`src/rtl/bus_resp.sv`:
```
// Memory-mapped bus responder: 8-byte window with wait-state stretching, scratch register and a 16-bit down-counting timer.
// Optional define BUS_RESP_PRESCALE_EN divides the timer tick by PRESCALE.
module bus_resp #(
    parameter logic [15:0] BASE     = 16'hFE00,
    parameter int          WAIT     = 1,
    parameter logic [7:0]  ID       = 8'hA5,
    parameter int          PRESCALE = 16
) (
    input  logic        clk,
    input  logic        reset,
    input  logic [15:0] AB,
    input  logic [7:0]  DO,
    input  logic        WE,
    output logic [7:0]  DI,
    output logic        RDY,
    output logic        IRQ
);

    localparam bit         W_HAS_WAIT = (WAIT != 0);
    localparam logic [2:0] WAIT_M1    = (WAIT > 0) ? 3'(WAIT - 1) : 3'd0;

    if (WAIT < 0 || WAIT > 7) begin : g_bad_wait
        $error("bus_resp: WAIT must be in 0..7");
    end
    if (PRESCALE < 1 || PRESCALE > 256) begin : g_bad_prescale
        $error("bus_resp: PRESCALE must be in 1..256");
    end

    typedef enum logic {S_IDLE, S_STALL} state_t;

    state_t      r_state, w_state_nxt;
    logic [2:0]  r_wcnt, w_wcnt_nxt;
    logic        w_hit, w_rdy, w_done;
    logic        w_wr, w_rd, w_lath_wr, w_tick, w_expire;
    logic [2:0]  w_off;
    logic [7:0]  w_rdata;

    logic [7:0]  r_scratch, r_hold, r_di;
    logic        r_en, r_ie, r_ar, r_tf;
    logic [15:0] r_lat, r_tmr;

    assign w_hit = (AB[15:3] == BASE[15:3]);
    assign w_off = AB[2:0];

    always_ff @(posedge clk or posedge reset) begin
        if (reset) begin
            r_state <= S_IDLE;
            r_wcnt  <= 3'd0;
        end else begin
            r_state <= w_state_nxt;
            r_wcnt  <= w_wcnt_nxt;
        end
    end

    // w_done marks the cycle whose closing edge commits the access.
    always_comb begin
        w_state_nxt = r_state;
        w_wcnt_nxt  = r_wcnt;
        w_rdy       = 1'b1;
        w_done      = 1'b0;
        case (r_state)
            S_IDLE: begin
                if (w_hit) begin
                    if (W_HAS_WAIT) begin
                        w_rdy       = 1'b0;
                        w_state_nxt = S_STALL;
                        w_wcnt_nxt  = WAIT_M1;
                    end else begin
                        w_done = 1'b1;
                    end
                end
            end
            S_STALL: begin
                if (r_wcnt == 3'd0) begin
                    w_done      = 1'b1;
                    w_state_nxt = S_IDLE;
                end else begin
                    w_rdy      = 1'b0;
                    w_wcnt_nxt = r_wcnt - 3'd1;
                end
            end
            default: w_state_nxt = S_IDLE;
        endcase
    end

    assign RDY = w_rdy | reset;
    assign DI  = r_di;
    assign IRQ = r_tf & r_ie;

    assign w_wr      = w_done & WE;
    assign w_rd      = w_done & ~WE;
    assign w_lath_wr = w_wr & (w_off == 3'd4);

`ifdef BUS_RESP_PRESCALE_EN
    localparam logic [7:0] PRE_MAX = 8'(PRESCALE - 1);
    logic [7:0] r_pre;

    always_ff @(posedge clk or posedge reset) begin
        if (reset) begin
            r_pre <= 8'd0;
        end else if (!r_en || w_lath_wr || r_pre == PRE_MAX) begin
            r_pre <= 8'd0;
        end else begin
            r_pre <= r_pre + 8'd1;
        end
    end

    assign w_tick = r_en & (r_pre == PRE_MAX) & ~w_lath_wr;
`else
    assign w_tick = r_en & ~w_lath_wr;
`endif

    assign w_expire = w_tick & (r_tmr == 16'd0);

    always_comb begin
        w_rdata = 8'h00;
        case (w_off)
            3'd0: w_rdata = r_scratch;
            3'd1: w_rdata = {5'b0, r_ar, r_ie, r_en};
            3'd2: w_rdata = {7'b0, r_tf};
            3'd3: w_rdata = r_lat[7:0];
            3'd4: w_rdata = r_lat[15:8];
            3'd5: w_rdata = r_tmr[7:0];
            3'd6: w_rdata = r_hold;
            3'd7: w_rdata = ID;
            default: w_rdata = 8'h00;
        endcase
    end

    // Timer update comes first so a same-cycle CTRL write overrides the expiry's EN clear.
    always_ff @(posedge clk or posedge reset) begin
        if (reset) begin
            r_scratch <= 8'h00;
            r_en      <= 1'b0;
            r_ie      <= 1'b0;
            r_ar      <= 1'b0;
            r_tf      <= 1'b0;
            r_lat     <= 16'h0000;
            r_tmr     <= 16'h0000;
            r_hold    <= 8'h00;
            r_di      <= 8'h00;
        end else begin
            if (w_tick) begin
                if (r_tmr != 16'd0) begin
                    r_tmr <= r_tmr - 16'd1;
                end else begin
                    r_tf <= 1'b1;
                    if (r_ar) r_tmr <= r_lat;
                    else      r_en  <= 1'b0;
                end
            end
            if (w_wr) begin
                case (w_off)
                    3'd0: r_scratch <= DO;
                    3'd1: {r_ar, r_ie, r_en} <= DO[2:0];
                    3'd2: if (DO[0] && !w_expire) r_tf <= 1'b0;
                    3'd3: r_lat[7:0] <= DO;
                    3'd4: begin
                        r_lat[15:8] <= DO;
                        r_tmr       <= {DO, r_lat[7:0]};
                    end
                    default: ;
                endcase
            end
            if (w_rd) begin
                r_di <= w_rdata;
                if (w_off == 3'd5) r_hold <= r_tmr[15:8];
            end
        end
    end

endmodule

```
`config.mk`:
```
export PLATFORM = ihp-sg13g2
export DESIGN_NAME = bus_resp
export DESIGN_NICKNAME = d
export VERILOG_FILES = /design/src/rtl/bus_resp.sv
export SDC_FILE = /design/constraint.sdc
export NUM_CORES = 1
export LEC_CHECK = 0
export BUFFER_PORTS_ARGS = -buffer_cell sg13g2_buf_4
export CAP_MARGIN = 15
export CORE_AREA = 18 18 136 198
export CTS_CLUSTER_DIAMETER = 100
export CTS_CLUSTER_SIZE = 8
export DETAILED_ROUTE_END_ITERATION = 7
export DIE_AREA = 0 0 154 216
export MAX_ROUTING_LAYER = Metal4
export PLACE_DENSITY_LB_ADDON = 0.08
export RECOVER_POWER = 50
export SETUP_SLACK_MARGIN = 0.2
export SYNTH_ARGS = -nofsm -noshare
export SYNTH_HDL_FRONTEND = slang
export SYNTH_SLANG_ARGS = --single-unit
```
`constraint.sdc`:
```
create_clock -name clk -period 2 [get_ports clk]
set_input_delay 0.5 -clock clk [delete_from_list [all_inputs] [get_ports clk]]
set_output_delay 0.5 -clock clk [all_outputs]
set_load 0.02 [all_outputs]
```
==> qor.yml, run 1 <==
grt_overflow: 0
relSlewSlack: 0.836
synth_area_per_cell_um2: 18.1
synth_comb_area_leader: "simple AND/OR/NAND/NOR gates"
synth_top_area_cell: "dfrbpq_1"
r2r-end: "r_tmr[9]$_DFF_PP0_"
power.density_nw_per_um2: 503
initial_core_util: 0.293
hpwl_um: 11900
rsz0062_at_grt: "false"
synthCells: 338
yosysMostFrequentCell: "dfrbpq_1"
cts.path.max_buffers: 2
cp_common_cell: "buf_4"
drive_gt1_frac: 0.163
r2r_slack_ns: 0.45
metal3_length_um: 6070
worstHoldPathType: "reg -> reg"
synth.area.mux_share: 0.139
die_w_um: 154
setup_viol: 0
slowest_delay_ns: 0.21
cts_sinks: 64
slowest_stage: "or4_1"
coreArea_um2: 20900
wl_um: 15100
cts_tree: "done"
fp-row-count: 47
arrival_ns: 1.25
min_path_cells: 2
cts_buffers: 17
synthFlopType: "dfrbpq_1"
synth-xor-area-share: 0
wire_per_inst_um: 36.7
viasPerCell: 6.93
track_usage: 0.0887
ir_worst_vdd_v: 0.00387
r2r_cells: 5
finalPower_mw: 3.79
num_antenna_cells: 0
hold-path-endpoint: "DI[0]$_DFFE_PP0P_"
synth_top_area_frac: 0.512
cts_hold_buf: 0
synth_compound_area_frac: 0.105
syn-cell-area_um2: 6130
die_y_um: 216
synth_area_leaders: "dfrbpq_1 51%, mux2_1 13%, o21ai_1 3.4%"
min_period_ns: 1.75
nets: 439
antenna_found_initial: 0
well_tap_count: 0
h-tree-depth: 4
cts_setup_buffers: 0
setup_tns_ns: 0
max_cap_violations: 0
gp_congestion: 0.583
grt_max_degree: 17
drt_iter0_markers: 263
worstPathMaxFanout: 4
dieArea_um2: 33300
violations: "max-fanout violations"
cp_cell_sequence: "buf_4, or4_1, nor3_1, a21oi_1, nor2_1, nand2_1, buf_4"
ys_seq_area_frac: 0.512
wl_metal2_um: 8730
io_buffers: 36
num_vias: 2841
dr.pass1.iters: 4
path_class: "in -> out"
grt_pass1_wl_um: 22600
antenna_left: 0
ys_warn_count: 1
cts_root_buffer: "buf_8"
cts_resized: 0
io_pins: 37
grt_pass1_vias: 2940
yosys.area_share.simple: 0.206
ys_ff_latch: 64
wl_metal4_um: 265
p_leak_nw: 886
hold_viol_final: 0
r2r_start: "r_tmr[11]$_DFF_PP0_"
finalCritPeriodShare: 0.877
synth_cell_type_count: 32
worstMarginPinSlew_ns: 0.411
worstSkewPairLatency_ns: 0.29
path_clk_slew_ns: 0.03
area_delta_synth_final_pct: 23.1
min-delay-start: "DI[0]$_DFFE_PP0P_"
drv_fanout: 1
skew_ns: 0.00354
finalMaxSlewViolations: 0
syn_nets: 365
worstSetupEndpointType: "output pin"
critPathLaunchType: "primary input"
n_fill_cell: 1317
required_ns: 1.50
synth_common_cells: "64 x dfrbpq_1, 45 x mux2_1, 23 x nand2_1, 23 x o21ai_1, 21 x nand3_1"
drc: 0
status: "complete, but fails checks"
fmaxAchievable_mhz: 570
==> power breakdown <==
group | switching (mW) | total [mW] | internal, mW
registers | 0.0723 | 1.88 | 1.81
logic | 0.128 | 0.240 | 0.112
clock network | 0.472 | 1.67 | 1.19
total | 0.673 | 3.79 | 3.12
==> flip-flops by register name, indices dropped and copies added, names as in the netlist, 3 cells and up <==
signal	count
DI	8
r_wcnt	3
r_lat	16
r_hold	8
r_scratch	8
r_tmr	16
==> critical path, delay by kind of cell <==
| kind | cells | cell delay, ns |
|---|---|---|
| compound gates | 1 | 0.14 |
| buf+inv | 2 | 0.16 |
| simple gates | 4 | 0.46 |
==> cell type report <==
type / instances / area (um^2) / share of cell area
timing repair buffer: 69 / 791 / 0.105
multi-input combinational: 241 / 2760 / 0.366
inverter: 19 / 103 / 0.0137
clock buffer: 17 / 749 / 0.0994
sequential: 64 / 3140 / 0.416
==> per-stage QoR <==
step           hold slack (ns)  worst slack (ns)  instances   util  cell area [um^2]
2_1_floorplan            0.263             0.226        338      -              6130
3_3_place_gp             0.285             0.239        393  0.325              6800
3_5_place_dp             0.291             0.249        393  0.325              6800
4_1_cts                  0.297             0.244        410  0.361              7550
5_1_grt                  0.310             0.144        410  0.361              7540
6_report                 0.291             0.247        410  0.361              7540
==> cells in the final DEF, fill, tap and decap left out, drive strengths merged, types with 2 or more instances in the layout <==
cell	netlist	final
nor2b	7	7
dfrbpq	64	64
buf	14	85
nand3	21	21
mux2	45	45
inv	19	19
o21ai	23	23
a21oi	17	17
and2	5	5
and4	3	3
nor4	11	11
nor2	21	21
nand4	10	10
or2	7	7
a221oi	7	7
nand2	26	26
a22oi	14	14
or4	3	3
nor3	10	10
a21o	2	2
nand2b	5	5
==> how the worst max path moves through the flow <==
stage	startpoint	end	slack, ns	cells after the start
final	AB[5]	RDY	0.25	7
after global placement	AB[5]	RDY	0.24	7
after CTS	AB[5]	RDY	0.24	7
after floorplan	reset	RDY	0.23	2
after global routing	AB[5]	RDY	0.14	7
after detailed placement	AB[5]	RDY	0.25	7
==> per-layer routing <==
layer,GRT usage,part of all wire
Metal3,0.0889,0.40
Metal2,0.177,0.58
Metal4,0,0.018
Metal5,-,0
==> logic make-up after synthesis <==
family / after synthesis
AOI/OAI and AO/OA: 63
and+or+nand+nor: 132
buffers and inverters: 33
muxes: 46
DFF: 64
No activity file was read; power rests on OpenSTA's default activity.
==> run 2, diff against run 1 <==
HOLD_SLACK_MARGIN = 0.03   (was unset)
clock period = 1.6 ns   (was 2 ns; I/O delays follow)
==> qor.yml, run 2 (synthesized netlist as in run 1, its figures left out) <==
nets: 478
setup_tns_ns: 0
min-delay-start: "DI[0]$_DFFE_PP0P_"
skew_ns: 0.00419
wl_um: 15500
drive_gt1_frac: 0.165
dr.pass1.iters: 4
cts.path.max_buffers: 2
setup_slack_ns: 0.0784
worstSetupEndpointType: "flip-flop"
path_clk_slew_ns: 0.03
p_clk_frac: 0.434
gp_congestion: 0.588
h-tree-depth: 4
finalPower_mw: 4.75
cts_tree: "done"
num_antenna_cells: 0
p_sw_frac: 0.176
pwr-share-comb: 0.071
antenna_left: 0
worstPathMaxFanout: 2
status: "complete, but fails checks"
r2r_slack_ns: 0.13
required_ns: 1.78
cts_sinks: 64
fmaxAchievable_mhz: 657
p_sw_mw: 0.837
io_buffers: 36
setup_viol: 0
antenna_found_initial: 0
n_fill_cell: 1322
final_cell_mix: "67 x buf_1, 64 x dfrbpq_1, 45 x mux2_1, 34 x buf_4, 23 x o21ai_1"
wire_per_inst_um: 34.5
well_tap_count: 0
pre_cts_slack_ns: 0.106
critPathLaunchType: "primary input"
arrival_ns: 1.70
worstHoldPathType: "reg -> reg"
layout_commonest_cell: "buf_1"
drv_fanout: 1
grt_max_degree: 17
io_pins: 37
critPathLaunch: "AB[4]"
reg_top3: "r_lat: 16 flops, r_tmr: 16 flops"
die_y_um: 216
path_class: "in -> reg"
finalCritPeriodShare: 0.951
worstMarginPinSlew_ns: 0.270
coreArea_um2: 20900
dieArea_um2: 33300
grt_pass1_vias: 3126
rsz0062_at_grt: "true"
cts_root_buffer: "buf_8"
ir_worst_vdd_v: 0.00432
area_delta_synth_final_pct: 28.4
power.internal_mw: 3.91
min_period_ns: 1.52
num_vias: 3013
hold_viol_final: 0
power.density_nw_per_um2: 603
worstSkewPairLatency_ns: 0.29
r2r_start: "r_wcnt[1]$_DFFE_PP0P_"
grt_pass1_wl_um: 23200
drt_iter0_markers: 212
cts_buffers: 17
viasPerCell: 6.71
initial_core_util: 0.293
regArea_um2: 3140
hold_slack_ns: 0.287
relSlewSlack: 0.892
power_frac_seq: 0.495
multi_input_area_um2: 2800
violations: "max-fanout violations"
finalMaxSlewViolations: 0
track_usage: 0.0905
die_w_um: 154
cts_hold_buf: 0
max_cap_violations: 0
grt_overflow: 0
drc: 0
hpwl_um: 12500
fp-row-count: 47
p_leak_nw: 862
==> run 2: area by class of cell <==
class | count | area share
Multi-Input combinational cell | 241 | 0.356
Inverter | 19 | 0.0131
Sequential cell | 64 | 0.399
Timing Repair Buffer | 108 | 0.137
Clock buffer | 17 | 0.0952
==> run 2: timing repair <==
| action | 4_1_cts | 5_1_grt |
|---|---|---|
| pin swaps | 5 | 5 |
| setup buffers | 14 | 2 |
| gates resized for setup | 9 | 1 |
| setup endpoints to repair | 3 | 5 |
==> run 2: power groups by stage <==
stage,logic (mW),clock network [mW],registers [mW]
after detailed placement,0.331,0,2.36
final,0.337,2.06,2.35
after global routing,0.372,2.16,2.36
after global placement,0.330,0,2.36
after floorplan,0.202,0,2.33
after CTS,0.340,2.10,2.35
==> run 2: worst max-delay path, stage by stage <==
cell and delay (ns):
buf_1 0.06, or4_1 0.22, nor3_2 0.09, a21oi_2 0.09, nor2_2 0.09, buf_1 0.08, buf_1 0.06, buf_1 0.06
buf_1 0.06, buf_1 0.06, buf_1 0.06, buf_1 0.06, buf_1 0.06, buf_1 0.06, buf_1 0.06, buf_1 0.07
buf_1 0.06
==> run 2: worst paths after layout <==
path,to,cells after the start
setup / recovery,r_state$_DFF_PP0_,17
hold / removal,DI[0]$_DFFE_PP0P_,2
min in group asynchronous,r_lat[8]$_DFFE_PP0P_,2
hold reg to reg,DI[0]$_DFFE_PP0P_,2
setup reg to reg,r_state$_DFF_PP0_,15
max in group asynchronous,r_scratch[5]$_DFFE_PP0P_,4
==> run 2: metrics by stage <==
step           std cells   util  instance area, um^2
2_1_floorplan        338      -                 6130
3_3_place_gp         416  0.334                 6970
3_5_place_dp         416  0.334                 6970
4_1_cts              447  0.378                 7900
5_1_grt              449  0.377                 7870
6_report             449  0.377                 7870
==> run 2: metal layers <==
| layer | track usage | wire length (um) | share of wire |
|---|---|---|---|
| Metal5 | - | 0 | 0 |
| Metal4 | 0.00377 | 936 | 0.060 |
| Metal3 | 0.0910 | 6090 | 0.39 |
| Metal2 | 0.177 | 8460 | 0.55 |
==> run 3, diff against run 2 <==
CORE_AREA = 18 18 162 165   (was 18 18 136 198)
DIE_AREA = 0 0 180 183   (was 0 0 154 216)
==> qor.yml, run 3 (synthesized netlist as in run 1, its figures left out) <==
grt_pass1_vias: 3150
antenna_left: 0
final_cell_mix: "64 x dfrbpq_1, 56 x buf_1, 45 x mux2_1, 32 x buf_4"
fmaxAchievable_mhz: 669
drive_gt1_frac: 0.172
viasPerCell: 6.58
dieArea_um2: 32900
rsz0062_at_grt: "true"
num_antenna_cells: 0
worstHoldPathType: "reg -> reg"
pre_cts_slack_ns: 0.122
drv_fanout: 1
n_fill_cell: 1303
drc: 0
fp-row-count: 38
finalPower_mw: 4.77
initial_core_util: 0.297
h-tree-depth: 4
area_delta_synth_final_pct: 27.8
grt_pass1_wl_um: 22800
cts_hold_buf: 0
place_area_um2: 6940
max_cap_violations: 0
drt_iter0_markers: 199
cp_cell_sequence: "buf_8, or4_1, nor3_2, a21oi_1, buf_1, buf_1, buf_2, buf_1, buf_1, buf_1, buf_1, buf_1, buf_1, buf_1, buf_2, a22oi_1, inv_1"
required_ns: 1.79
grt_overflow: 0
wire_per_inst_um: 33.3
worstSkewPairLatency_ns: 0.30
coreArea_um2: 20600
multi_input_area_um2: 2790
ir_worst_vdd_v: 0.00383
final_core_util: 0.380
skew_ns: 0.0117
path_clk_slew_ns: 0.03
crit_buf_inv: 13
io_pins: 37
gp_congestion: 0.586
finalCritPeriodShare: 0.935
cp_common_cell: "buf_1"
worstSetupEndpointType: "flip-flop"
worstMarginPinSlew_ns: 0.264
die_y_um: 183
power.density_nw_per_um2: 609
nets: 471
dr.pass1.iters: 4
hpwl_um: 11400
final_area_um2: 7830
grt_max_degree: 17
cts_sinks: 64
hold_viol_final: 0
cts_root_buffer: "buf_8"
arrival_ns: 1.68
cts_buffers: 17
reg_top3: "r_lat: 16 flops, r_tmr: 16 flops"
regArea_um2: 3140
cts_tree: "done"
finalMaxSlewViolations: 0
path_class: "in -> reg"
status: "complete, but fails checks"
cts.path.max_buffers: 2
setup_slack_ns: 0.104
relSlewSlack: 0.895
antenna_found_initial: 0
critPathLaunchType: "primary input"
worstPathMaxFanout: 3
wl_um: 14700
min_period_ns: 1.50
slowest_delay_ns: 0.21
setup_tns_ns: 0
p_leak_nw: 847
io_buffers: 36
critPathTopFamily: "buffers and inverters"
layout_commonest_cell: "dfrbpq_1"
track_usage: 0.0885
setup_viol: 0
num_vias: 2910
violations: "max-fanout violations"
well_tap_count: 0
slowest_stage: "or4_1"
die_w_um: 180
[run 3: cell count changes in the layout (fill, tap and decap cells not counted), moves of 2 or more]
cell and change:
buf_8 +2, buf_1 -11, buf_2 +4, buf_4 -2
[run 3: area by class of cell]
type / instances / share of cell area
repair buffers: 101 / 0.134
inverters: 19 / 0.0132
multi-input cells: 241 / 0.356
clock buffers: 17 / 0.0957
flip-flops and latches: 64 / 0.400
[run 3: worst reg2reg max path, delay by kind of cell, from the launching register on]
| family | cells | stage delay (ns) |
|---|---|---|
| AO/OA/AOI/OAI | 2 | 0.16 |
| flip-flops | 1 | 0.22 |
| buffers and inverters | 11 | 0.75 |
| AND/OR/NAND/NOR | 1 | 0.05 |
[run 3: through the flow]
step,instances,hold WS [ns]
finish,442,0.278
global placement,408,0.279
global route,442,0.278
floorplan,338,0.263
CTS,435,0.273
detailed placement,408,0.279
[run 3: where the power goes]
part           internal (mW)  total [mW]  switching (mW)
sequential              2.26        2.35          0.0852
clock                   1.49        2.09           0.591
combinational          0.158       0.335           0.176
[run 3: repair_timing]
action,CTS,global route
setup buffers,10,7
gates resized for setup,2,9
endpoints found under the setup margin,1,17
pin swaps,2,6
[run 3: worst paths after layout]
check / cells past startpoint / end / startpoint / slack (ns)
min in group asynchronous: 2 / r_ar$_DFFE_PP0P_ / reset / 0.54
setup reg to reg: 14 / r_wcnt[0]$_DFFE_PP0P_ / r_state$_DFF_PP0_ / 0.29
max in group asynchronous: 4 / r_tmr[13]$_DFF_PP0_ / reset / 0.50
setup / recovery: 17 / r_wcnt[1]$_DFFE_PP0P_ / AB[5] / 0.10
hold / removal: 2 / DI[0]$_DFFE_PP0P_ / DI[0]$_DFFE_PP0P_ / 0.28
hold reg to reg: 2 / DI[0]$_DFFE_PP0P_ / DI[0]$_DFFE_PP0P_ / 0.28
[run 3: per-layer routing]
layer / share of wire / wire length, um / vias up / GRT usage
Metal5: 0 / 0 / - / -
Metal2: 0.50 / 7320 / 1356 / 0.156
Metal1: - / - / 1497 / -
Metal3: 0.47 / 6890 / 57 / 0.104
Metal4: 0.033 / 483 / 0 / 0
